`src/rtl/pic_pkg.sv`:
```
// Shared definitions for the interrupt sequencer: sequencer states and request-line constants.
// Latency: n/a (types and constants only).
// Backpressure: n/a.
package pic_pkg;

    localparam int NUM_IR = 8;
    localparam int ID_W   = 3;

    // Id returned when an acknowledge finds no request left to serve.
    localparam logic [ID_W-1:0] SPURIOUS_ID = 3'd7;

    typedef enum logic [1:0] {
        ST_IDLE = 2'd0,
        ST_REQ  = 2'd1,
        ST_ACK1 = 2'd2
    } state_t;

endpackage

```
`src/rtl/priority_resolver.sv`:
```
// Lowest-index encoder: reports whether any bit is set and the index of the lowest set bit.
// Latency: combinational, zero cycles.
// Backpressure: none; pure function of its input.
module priority_resolver
    import pic_pkg::*;
(
    input  logic [NUM_IR-1:0] req,
    output logic              vld,
    output logic [ID_W-1:0]   id
);

    // Scan from the top so the lowest set index is the last one written.
    always_comb begin
        vld = |req;
        id  = '0;
        for (int i = NUM_IR - 1; i >= 0; i--) begin
            if (req[i]) begin
                id = ID_W'(i);
            end
        end
    end

endmodule

```
`src/rtl/interrupt_sequencer.sv`:
```
// Priority interrupt sequencer: edge-latched requests, nested in-service tracking, two-pulse acknowledge.
// Latency: ir_req edge -> irr next cycle; pending -> int_out one cycle later; vector strobe the cycle after the second inta.
// Backpressure: none; the CPU paces the sequence with inta and eoi pulses, and requests wait in irr.
module interrupt_sequencer
    import pic_pkg::*;
#(
    parameter logic [4:0] VECTOR_BASE = 5'b00001,
    parameter bit         AUTO_EOI    = 1'b0
) (
    input  logic              clk,
    input  logic              rst,
    input  logic [NUM_IR-1:0] ir_req,
    input  logic [NUM_IR-1:0] imr,
    input  logic              inta,
    input  logic              eoi,
    output logic              int_out,
    output logic [7:0]        vector_out,
    output logic              vector_valid,
    output logic [NUM_IR-1:0] irr,
    output logic [NUM_IR-1:0] isr
);

    state_t            state, state_n;
    logic [NUM_IR-1:0] prev_req;
    logic [NUM_IR-1:0] irr_n, isr_n;
    logic [ID_W-1:0]   cap_id, cap_id_n;
    logic              cap_spur, cap_spur_n;
    logic              int_n;
    logic [7:0]        vec_n;
    logic              vec_vld_n;

    logic              win_vld;
    logic [ID_W-1:0]   win_id;
    logic              srv_vld;
    logic [ID_W-1:0]   srv_id;
    logic              pending;

    // Highest-priority unmasked request.
    priority_resolver u_win (
        .req (irr & ~imr),
        .vld (win_vld),
        .id  (win_id)
    );

    // Highest-priority in-service level; also the bit a non-specific EOI retires.
    priority_resolver u_srv (
        .req (isr),
        .vld (srv_vld),
        .id  (srv_id)
    );

    // Only a strictly higher priority than everything in service may interrupt (nesting).
    assign pending = win_vld && !(srv_vld && (srv_id <= win_id));

    // Next-state, request/service register updates and acknowledge outputs.
    always_comb begin
        state_n    = state;
        // New rising edges set, a low level clears; since a set needs ir_req high the clear always wins.
        irr_n      = (irr | (ir_req & ~prev_req)) & ir_req;
        isr_n      = isr;
        cap_id_n   = cap_id;
        cap_spur_n = cap_spur;
        vec_n      = '0;
        vec_vld_n  = 1'b0;

        if (eoi && srv_vld) begin
            isr_n[srv_id] = 1'b0;
        end

        case (state)
            ST_IDLE: begin
                if (inta) begin
                    cap_id_n   = SPURIOUS_ID;
                    cap_spur_n = 1'b1;
                    state_n    = ST_ACK1;
                end else if (pending) begin
                    state_n = ST_REQ;
                end
            end
            ST_REQ: begin
                if (inta) begin
                    if (pending) begin
                        isr_n[win_id] = 1'b1;
                        irr_n[win_id] = 1'b0;
                        cap_id_n      = win_id;
                        cap_spur_n    = 1'b0;
                    end else begin
                        cap_id_n   = SPURIOUS_ID;
                        cap_spur_n = 1'b1;
                    end
                    state_n = ST_ACK1;
                end else if (!pending) begin
                    state_n = ST_IDLE;
                end
            end
            ST_ACK1: begin
                if (inta) begin
                    vec_n     = {VECTOR_BASE, cap_id};
                    vec_vld_n = 1'b1;
                    if (AUTO_EOI && !cap_spur) begin
                        isr_n[cap_id] = 1'b0;
                    end
                    state_n = ST_IDLE;
                end
            end
            default: begin
                state_n = ST_IDLE;
            end
        endcase

        int_n = (state_n == ST_REQ);
    end

    // State and output registers; reset abandons any sequence in flight.
    always_ff @(posedge clk or posedge rst) begin
        if (rst) begin
            state        <= ST_IDLE;
            prev_req     <= '0;
            irr          <= '0;
            isr          <= '0;
            cap_id       <= '0;
            cap_spur     <= 1'b0;
            int_out      <= 1'b0;
            vector_out   <= '0;
            vector_valid <= 1'b0;
        end else begin
            state        <= state_n;
            prev_req     <= ir_req;
            irr          <= irr_n;
            isr          <= isr_n;
            cap_id       <= cap_id_n;
            cap_spur     <= cap_spur_n;
            int_out      <= int_n;
            vector_out   <= vec_n;
            vector_valid <= vec_vld_n;
        end
    end

endmodule

```
`config.mk`:
```
export PLATFORM = asap7
export DESIGN_NAME = interrupt_sequencer
export DESIGN_NICKNAME = d
export VERILOG_FILES = /design/src/rtl/pic_pkg.sv /design/src/rtl/priority_resolver.sv /design/src/rtl/interrupt_sequencer.sv
export SDC_FILE = /design/constraint.sdc
export NUM_CORES = 1
export LEC_CHECK = 0
export ABC_CLOCK_PERIOD_IN_PS = 610
export BUFFER_PORTS_ARGS = -buffer_cell BUFx2_ASAP7_75t_R
export CAP_MARGIN = 30
export CORE_UTILIZATION = 50
export CORNER = BC
export CTS_BUF_LIST = BUFx2_ASAP7_75t_R
export CTS_CLUSTER_DIAMETER = 15
export CTS_CLUSTER_SIZE = 40
export DETAILED_ROUTE_END_ITERATION = 6
export GPL_ROUTABILITY_DRIVEN = 0
export PLACE_DENSITY_LB_ADDON = 0.1
export SLEW_MARGIN = 0
export SYNTH_ARGS = -nofsm -noshare
export SYNTH_HDL_FRONTEND = slang
export SYNTH_SLANG_ARGS = --single-unit
```
`constraint.sdc`:
```
# times in ps, capacitances in fF
create_clock -name clk -period 610 [get_ports clk]
set_input_delay 61 -clock clk [delete_from_list [all_inputs] [get_ports clk]]
set_output_delay 61 -clock clk [all_outputs]
set_load 5 [all_outputs]
```
==> results of run 1 <==
-- logic make-up (layout without fill, tap and decap cells) --
group                  Yosys count  count (layout)  synth area share
other                            2              37           0.00349
buffers and inverters           37              81            0.0744
AND/OR/NAND/NOR                 47              47             0.175
AO/OA/AOI/OAI                   53              53             0.248
flip-flops                      33              33             0.499
-- placed cells by master (no fill, tap or decap) --
cell / instances
AND2x2: 5
AND2x4: 1
AND3x1: 3
AND4x1: 2
AND4x2: 2
AO211x2: 1
AO21x1: 9
AO21x2: 1
AO32x1: 2
AO33x2: 1
AOI21x1: 8
AOI22x1: 3
BUFx12: 1
BUFx2: 46
DFFASRHQNx1: 33
INVx1: 31
INVx2: 2
INVx4: 1
NAND2x1: 17
NOR2x1: 6
NOR3x1: 1
OA211x2: 9
OA21x2: 6
OA22x2: 4
OAI21x1: 7
OAI22x1: 2
OR2x2: 3
OR2x4: 2
OR3x1: 5
TIEHIx1: 33
TIELOx1: 4
-- power breakdown --
part / internal (µW) / total, µW / switching, µW / leakage (µW)
registers: 78.3 / 91.4 / 13.0 / 0.00371
clock network: 13.2 / 41.6 / 28.5 / 0.000348
logic: 57.7 / 131 / 73.5 / 0.0101
total: 149 / 264 / 115 / 0.0142
-- area by class of cell --
class,instances,share of cell area
Clock buffer,5,0.0116
Tap cell,50,0.0465
Sequential cell,33,0.399
Clock inverter,3,0.00651
Inverter,31,0.0433
Multi-Input combinational cell,100,0.339
Timing Repair Buffer,42,0.103
Tie cell,37,0.0516
-- critical path: cells and delay by family, from the launching register on --
kind	cells	cell delay, ps
simple gates	2	45
flops	1	58
compound gates	4	100
-- sequential cells by signal, summed over array words and instances (netlist names) --
| name | count |
|---|---|
| vector_out | 4 |
| prev_req | 8 |
| irr | 8 |
| state | 1 |
| int_out | 1 |
| cap_id | 3 |
| isr | 8 |
-- stage by stage --
step | hold WS (ps) | instance area, µm² | setup slack, ps | power, µW | utilization
2_1_floorplan | 38.5 | 26.6 | 393 | 206 | -
3_3_place_gp | 39.8 | 30.5 | 377 | 224 | 0.645
3_5_place_dp | 39.9 | 30.5 | 374 | 224 | 0.645
4_1_cts | 19.8 | 31.1 | 394 | 265 | 0.657
5_1_grt | 18.0 | 31.3 | 388 | 274 | 0.662
6_report | 20.4 | 31.3 | 394 | 264 | 0.662
-- routing by layer --
layer	track usage	wire length, µm
M2	0.164	178
M3	0.129	194
M4	0.0383	55
M5	0.0260	19
M6	0	0
M7	0	0
-- worst paths after layout --
path,to,slack [ps],cells past startpoint
worst max-delay path,isr[0],394,6
worst min-delay path,prev_req[3],20,1
worst max register to register,isr[0],394,6
worst min register to register,cap_id[2],40,1
max in group asynchronous,isr[4],507,3
min in group asynchronous,prev_req[3],39,2
==> run metrics, run 1 <==
status=complete, no violations; reg-to-reg startpoint=isr[6]; Filler Cells Inserted=272; Root Buffer=BUFx2; f_max=4620 MHz; Setup Viol. Count Final=0; area delta synth->final=25.0%; Syn Inst Count=172; Fin Setup TNS=0 ps; critical path's slowest cell=DFFASRHQNx1; Die W=9.08 µm; Port-buffer cells=41; sequential-to-total area share from yosys stat=0.499; peak supply drop=1660 µV; Mapped Avg Cell Area=0.146 µm²; Hold Startpoint=ir_req[3]; register area=12.5 µm²; Synth area leader=DFFASRHQNx1; antenna-violating nets left=0; CTS clk-pin slew, worst paths=23 ps; CP Cell Sequence=NAND2x1 > AO21x2 > AO211x2 > AND4x1 > OA211x2 > AO32x1; clock tree buffer depth=2; worst-margin pin slew=92.5 ps; Post-Syn Area=25.1 µm²; Final nets=270; proportion of layout cells with a drive suffix above 1=0.339; yosys warns=1; Slew headroom=0.711; Worst setup EP type=register; crit-path max FO=9; PwrDens=8430 nW/µm²; total core area=47.4 µm²; Num Clock Sinks=33; leakage power=0.0142 µW; Avg WL per Cell=1.49 µm; Post-Layout Cell Count=301; Die H=9.08 µm; H-tree depth=2; Hold Fails Final Rpt=0; CP required=635 ps; Post-Route WL=447 µm; vias in the first global route=1660; CTS tree=done; post-CTS resize count=0; first-pass GRT wire length=735 µm; CTS Buf Count=5; hpwl dp=373 µm; asr flop ratio synth=1.00; fin. max-slew vios=0; clk_skew=3.12 ps; Overflow after GRT=0; largest net degree at the start of global routing=34; vias per cell=5.80; synth cell count leaders=33 x DFFASRHQNx1, 31 x INVx1, 17 x NAND2x1, 9 x AO21x1, 9 x OA211x2; Starting Density=0.529; iteration-0 DRC count of the detailed router=24; kind of critical path=register to register; Max-Cap Viols=0; ys flop type=DFFASRHQNx1; Synth top area share=0.499; Hold Path Class=primary input to register; total track usage=0.0723; CP arrival=241 ps; RSZ-0062 raised after global routing=false; DRC viols=0; Top Ports=46; CP startpoint kind=register; Post-CTS Setup Inserts=0; # hold bufs at CTS=0; # placed instances=292; Initial DRT Pass Iterations=2; ant diodes=0; final critical-path share of the clock period=0.354; area of the multi-input gates=10.6 µm²; Die Area=82.5 µm²; num rows=25; Synth area leaders=DFFASRHQNx1 50%, NAND2x1 5.9%, INVx1 5.4%, OA211x2 4.2%, AOI21x1 3.7%; count leader, synth=DFFASRHQNx1; DR vias=1747; Critical Path Start=isr[6]; synth unique cells=29; Final Critical Period=216 ps; Skew-Pair Late Insertion Delay=37 ps; Yosys reg bits=33; max incr delay on CP=58 ps
No activity file was read; power rests on OpenSTA's default activity.
==> run 2, diff against run 1 <==
--- a/config.mk
+++ b/config.mk
@@ -5,7 +5,8 @@
 export SDC_FILE = /design/constraint.sdc
 export NUM_CORES = 1
 export LEC_CHECK = 0
-export ABC_CLOCK_PERIOD_IN_PS = 610
+export ABC_AREA = 1
+export ABC_CLOCK_PERIOD_IN_PS = 200
 export BUFFER_PORTS_ARGS = -buffer_cell BUFx2_ASAP7_75t_R
 export CAP_MARGIN = 30
 export CORE_UTILIZATION = 50
==> constraint.sdc (replaced) <==
# times in ps, capacitances in fF
create_clock -name clk -period 200 [get_ports clk]
set_input_delay 20 -clock clk [delete_from_list [all_inputs] [get_ports clk]]
set_output_delay 20 -clock clk [all_outputs]
set_load 5 [all_outputs]
==> run metrics, run 2 <==
status=finished, violations left; failing checks=setup timing; Synth area leaders=DFFASRHQNx1 41%, OAI21x1 10%, AOI21x1 9.6%, INVx1 7.2%, NOR2x2 6.2%; Final Critical Period=200 ps; Post-Route WL=545 µm; Die Area=96.1 µm²; most used routing layer=M2; Fin Setup TNS=-0.922 ps; largest net degree at the start of global routing=34; RSZ-0062 raised after global routing=true; sequential-to-total area share from yosys stat=0.411; M2 Resource Use GR=0.159; M3 Usage GRT=0.149; Mapped Avg Cell Area=0.132 µm²; Slew headroom=0.765; largest family of logic cells by synthesized area=simple AND/OR/NAND/NOR gates; antenna-violating nets left=0; Hold Fails Final Rpt=0; Final nets=381; worst-margin pin slew=75.3 ps; final critical-path share of the clock period=1.00; Post-Syn Area=30.5 µm²; max incr delay on CP=52 ps; PwrDens=30200 nW/µm²; asr flop ratio synth=1.00; count leader, synth=INVx1; Initial DRT Pass Iterations=2; Die H=9.80 µm; ys flop type=DFFASRHQNx1; Synth area leader=DFFASRHQNx1; Avg WL per Cell=1.30 µm; clock tree buffer depth=2; proportion of layout cells with a drive suffix above 1=0.414; top flop regs=irr (8), isr (8), prev_req (8); Max-Cap Viols=0; CTS Buf Count=5; Starting Density=0.518; leakage power=0.0223 µW; total track usage=0.0749; Post-Layout Cell Count=418; M4 Track Usage GR=0.0289; complex-gate fraction of the synthesized area=0.227; adder-cell share of the synthesized area=0; # placed instances=382; first-pass GRT wire length=938 µm; hpwl dp=448 µm; Root Buffer=BUFx2; Overflow after GRT=0; crit-path max FO=5; total core area=58.8 µm²; commonest non-fill, non-tap cells in the layout=66 x BUFx2, 46 x INVx1, 33 x DFFASRHQNx1, 33 x TIEHIx1, 31 x BUFx3; vias per cell=5.33; simple-gate area share of the yosys netlist=0.255; DR vias=2230; Critical Path Start=irr[5]; CTS clk-pin slew, worst paths=25 ps; Yosys reg bits=33; H-tree depth=2; CTS tree=done; fin. max-slew vios=0; num rows=28; clk_skew=3.82 ps; Skew-Pair Late Insertion Delay=38 ps; area delta synth->final=37.4%; final worst slack=-0.329 ps; Synth top area share=0.411; Die W=9.80 µm; iteration-0 DRC count of the detailed router=21; reg-to-reg startpoint=irr[5]; Worst setup EP type=register; most common cell after layout, fill and taps aside=BUFx2; Top Ports=46; f_max=4990 MHz; R2R setup slack=-0.3 ps; ant diodes=0; Port-buffer cells=41; CP Buf/Inv Count=1; peak supply drop=9980 µV; Setup Viol. Count Final=3; Hold Path Class=primary input to register; CP required=224 ps; CP startpoint kind=register; Num Clock Sinks=33; vias in the first global route=2232; Hold Startpoint=ir_req[6]; hold slack final=1.24 ps; family with the most delay on the worst path=simple AND/OR/NAND/NOR gates; XOR/XNOR Fraction of Synth Area=0; yosys warns=1; synth cell count leaders=50 x INVx1, 33 x DFFASRHQNx1, 27 x OAI21x1, 25 x AOI21x1, 17 x NAND2x1; critical path's slowest cell=DFFASRHQNx1; Syn Inst Count=230; DRC viols=0; synth unique cells=24; CP Cell Sequence=NOR2x2 > NOR2x2 > NAND3x2 > NAND2x2 > NAND2x2 > OAI21x1 > OAI21x1 > AOI21x1 > BUFx3 > AOI21x1; kind of critical path=register to register; CP arrival=225 ps
[run 2: cell count changes in the layout (fill, tap and decap cells not counted), sizes merged, moves of 9 or more]
cell	change
AOI21	+17
OA211	-9
INV	+25
OAI21	+20
NOR2	+17
BUF	+54
[run 2: what timing repair did]
item	4_1_cts	5_1_grt
endpoints found under the hold margin	20	2
setup endpoints to repair	12	19
setup buffers	5	4
hold buffers	17	2
pin swaps	8	6
gates resized for setup	5	2
[run 2: final timing paths]
kind	cells past startpoint	to
worst min register to register	2	irr[1]
min in group asynchronous	3	prev_req[7]
worst max register to register	10	irr[0]
worst max-delay path	10	irr[0]
max in group asynchronous	3	isr[0]
worst min-delay path	4	irr[6]
[run 2: layout make-up]
class,instances,area (µm²)
fill,360,16.9
multi-input combinational,132,15.1
sequential,33,12.5
timing repair buffer,95,7.67
inverter,57,2.73
tap,56,1.63
tie,37,1.62
clock buffer,6,0.437
clock inverter,2,0.131
[run 2: cells by family (layout without fill, tap and decap cells)]
| logic type | after synthesis | in the layout |
|---|---|---|
| simple gates | 71 | 71 |
| buf+inv | 63 | 160 |
| compound gates | 61 | 61 |
| flops | 33 | 33 |
| other cells | 2 | 37 |
[run 2: tightest hold or removal path, delay by kind of cell]
kind / cells / cell delay, ps
compound gates: 2 / 10
buf+inv: 2 / 24
[run 2: power by group]
group	total, µW	internal [µW]	switching [µW]
combinational	852	341	511
clock	130	44.4	85.9
sequential	281	255	25.4
[run 2: through the flow]
step	area [µm²]	total power, µW	utilization	worst slack (ps)
6_report	41.8	1260	0.712	-0.329
2_1_floorplan	32.0	916	-	-5.30
5_1_grt	41.8	1310	0.712	-8.08
3_3_place_gp	38.6	1100	0.657	0.489
4_1_cts	41.2	1260	0.700	-0.392
3_5_place_dp	38.6	1110	0.657	-3.41
[run 2: per-layer routing]
layer	wire length, µm	vias up	share of wire
M5	22	0	0.040
M2	204	1191	0.37
M7	0	-	0
M6	0	0	0
M3	274	86	0.50
M4	44	26	0.081
M1	-	927	-
==> run 3, diff against run 2 <==
--- a/config.mk
+++ b/config.mk
@@ -16,8 +16,8 @@
 export CTS_CLUSTER_SIZE = 40
 export DETAILED_ROUTE_END_ITERATION = 6
 export GPL_ROUTABILITY_DRIVEN = 0
-export PLACE_DENSITY_LB_ADDON = 0.1
-export SLEW_MARGIN = 0
+export GPL_TIMING_DRIVEN = 0
+export PLACE_DENSITY_LB_ADDON = 0.12
 export SYNTH_ARGS = -nofsm -noshare
 export SYNTH_HDL_FRONTEND = slang
 export SYNTH_SLANG_ARGS = --single-unit
==> run metrics, run 3 (same netlist as run 2, synthesis figures left out) <==
CP arrival=232 ps; Hold Fails Final Rpt=0; largest net degree at the start of global routing=34; H-tree depth=2; total core area=58.8 µm²; CTS tree=done; Starting Density=0.518; area delta synth->final=34.6%; Clock Power Share=0.102; DRC viols=0; vias in the first global route=2204; Flop pwr share=0.239; total power=1210 µW; M2 Resource Use GR=0.154; crit-path max FO=10; PwrDens=29400 nW/µm²; final critical-path share of the clock period=1.03; top flop regs=irr (8), isr (8), prev_req (8); kind of critical path=register to register; cell count of the worst reg-to-reg path=10; critical path's slowest cell=DFFASRHQNx1; vias per cell=5.47; fin. max-slew vios=0; Post-Route WL=552 µm; total track usage=0.0751; Overflow after GRT=0; Slew headroom=0.729; num rows=28; CP startpoint kind=register; P_int=593 µW; switch share=0.508; Hold Startpoint=ir_req[3]; leakage power=0.0214 µW; M4 Track Usage GR=0.0323; Die W=9.80 µm; RSZ-0062 raised after global routing=true; hold slack final=1.69 ps; Final Critical Period=207 ps; Port-buffer cells=41; DR vias=2252; Max-Cap Viols=0; reg-to-reg startpoint=irr[6]; Skew-Pair Late Insertion Delay=38 ps; Die Area=96.1 µm²; CP required=225 ps; most common cell after layout, fill and taps aside=BUFx2; Initial DRT Pass Iterations=2; hpwl dp=416 µm; failing checks=setup timing; clk_skew=3.82 ps; status=finished, violations left; Worst Hold End=irr[3]; # placed instances=362; Root Buffer=BUFx2; max incr delay on CP=54 ps; Final nets=375; Num Clock Sinks=33; ant diodes=0; worst-margin pin slew=86.6 ps; CTS clk-pin slew, worst paths=24 ps; proportion of layout cells with a drive suffix above 1=0.388; first-pass GRT wire length=932 µm; Psw=613 µW; Post-Layout Cell Count=412; Avg WL per Cell=1.34 µm; combinational share of power=0.658; R2R setup slack=-7 ps; f_max=4830 MHz; R2R Path End=irr[1]; Hold Path Class=primary input to register; Setup Viol. Count Final=16; Hold Path Stages=4; CTS Buf Count=5; Die H=9.80 µm; Worst setup EP type=register; Fin Setup TNS=-76.6 ps; Top Ports=46; CP Cell Sequence=INVx2 > NAND2x1 > NAND3x2 > NAND2x2 > NAND2x2 > OAI21x1 > OAI21x1 > AOI21x1 > BUFx6f > AOI21x1; iteration-0 DRC count of the detailed router=23; commonest non-fill, non-tap cells in the layout=71 x BUFx2, 48 x INVx1, 33 x DFFASRHQNx1, 33 x TIEHIx1, 27 x OAI21x1; peak supply drop=8490 µV; final worst slack=-6.90 ps; clock tree buffer depth=2; M3 Usage GRT=0.154; antenna-violating nets left=0; most used routing layer=M2
## run 3: changes by cell type in the layout (fill, tap and decap cells not counted), moves of 2 or more
| cell | before | now |
|---|---|---|
| BUFx2 | 66 | 71 |
| BUFx3 | 31 | 19 |
| INVx1 | 46 | 48 |
| NAND2x2 | 10 | 7 |
| NAND2x1 | 14 | 17 |
## run 3: worst max path at each step
stage | cells past startpoint | startpoint | end
finish | 10 | irr[6] | irr[1]
global route | 10 | irr[5] | irr[2]
CTS | 10 | irr[5] | irr[2]
detailed placement | 11 | isr[1] | irr[2]
global placement | 11 | isr[1] | irr[4]
floorplan | 11 | isr[1] | irr[0]
## run 3: cell type report
class,instances,area [µm²]
Tie cell,37,1.62
Inverter,57,2.70
Sequential cell,33,12.5
Tap cell,56,1.63
Timing Repair Buffer,83,6.66
Clock inverter,3,0.175
Clock buffer,5,0.365
Buffer,6,0.510
Multi-Input combinational cell,132,14.8
Fill cell,358,17.8
## run 3: routing by layer
layer | up-vias | routed length, µm
M1 | 916 | -
M5 | 0 | 23
M2 | 1195 | 199
M3 | 115 | 274
M4 | 26 | 54
M7 | - | 0
M6 | 0 | 0
## run 3: worst max-delay path, delay by kind of cell, from the launching register on
kind | cells | cell delay (ps)
compound gates | 4 | 44
buf+inv | 2 | 32
simple gates | 4 | 59
flops | 1 | 54
## run 3: power groups by stage
stage	logic, µW	registers [µW]	clock network [µW]
global route	827	292	134
CTS	782	289	127
global placement	714	301	0
detailed placement	717	302	0
finish	794	289	123
floorplan	618	298	0
## run 3: what timing repair did
item | 4_1_cts | 5_1_grt
pin swaps | 8 | 2
setup buffers | 16 | 5
hold endpoints to repair | 20 | 13
gates resized for setup | 1 | 0
hold buffers | 17 | 3
setup endpoints to repair | 20 | 19
## run 3: through the flow
stage / setup slack [ps] / area [µm²] / utilization
finish: -6.90 / 41.0 / 0.697
global route: -14.4 / 41.0 / 0.697
CTS: -6.97 / 40.1 / 0.682
detailed placement: -19.4 / 36.6 / 0.623
global placement: -17.4 / 36.6 / 0.623
floorplan: -5.30 / 32.0 / -
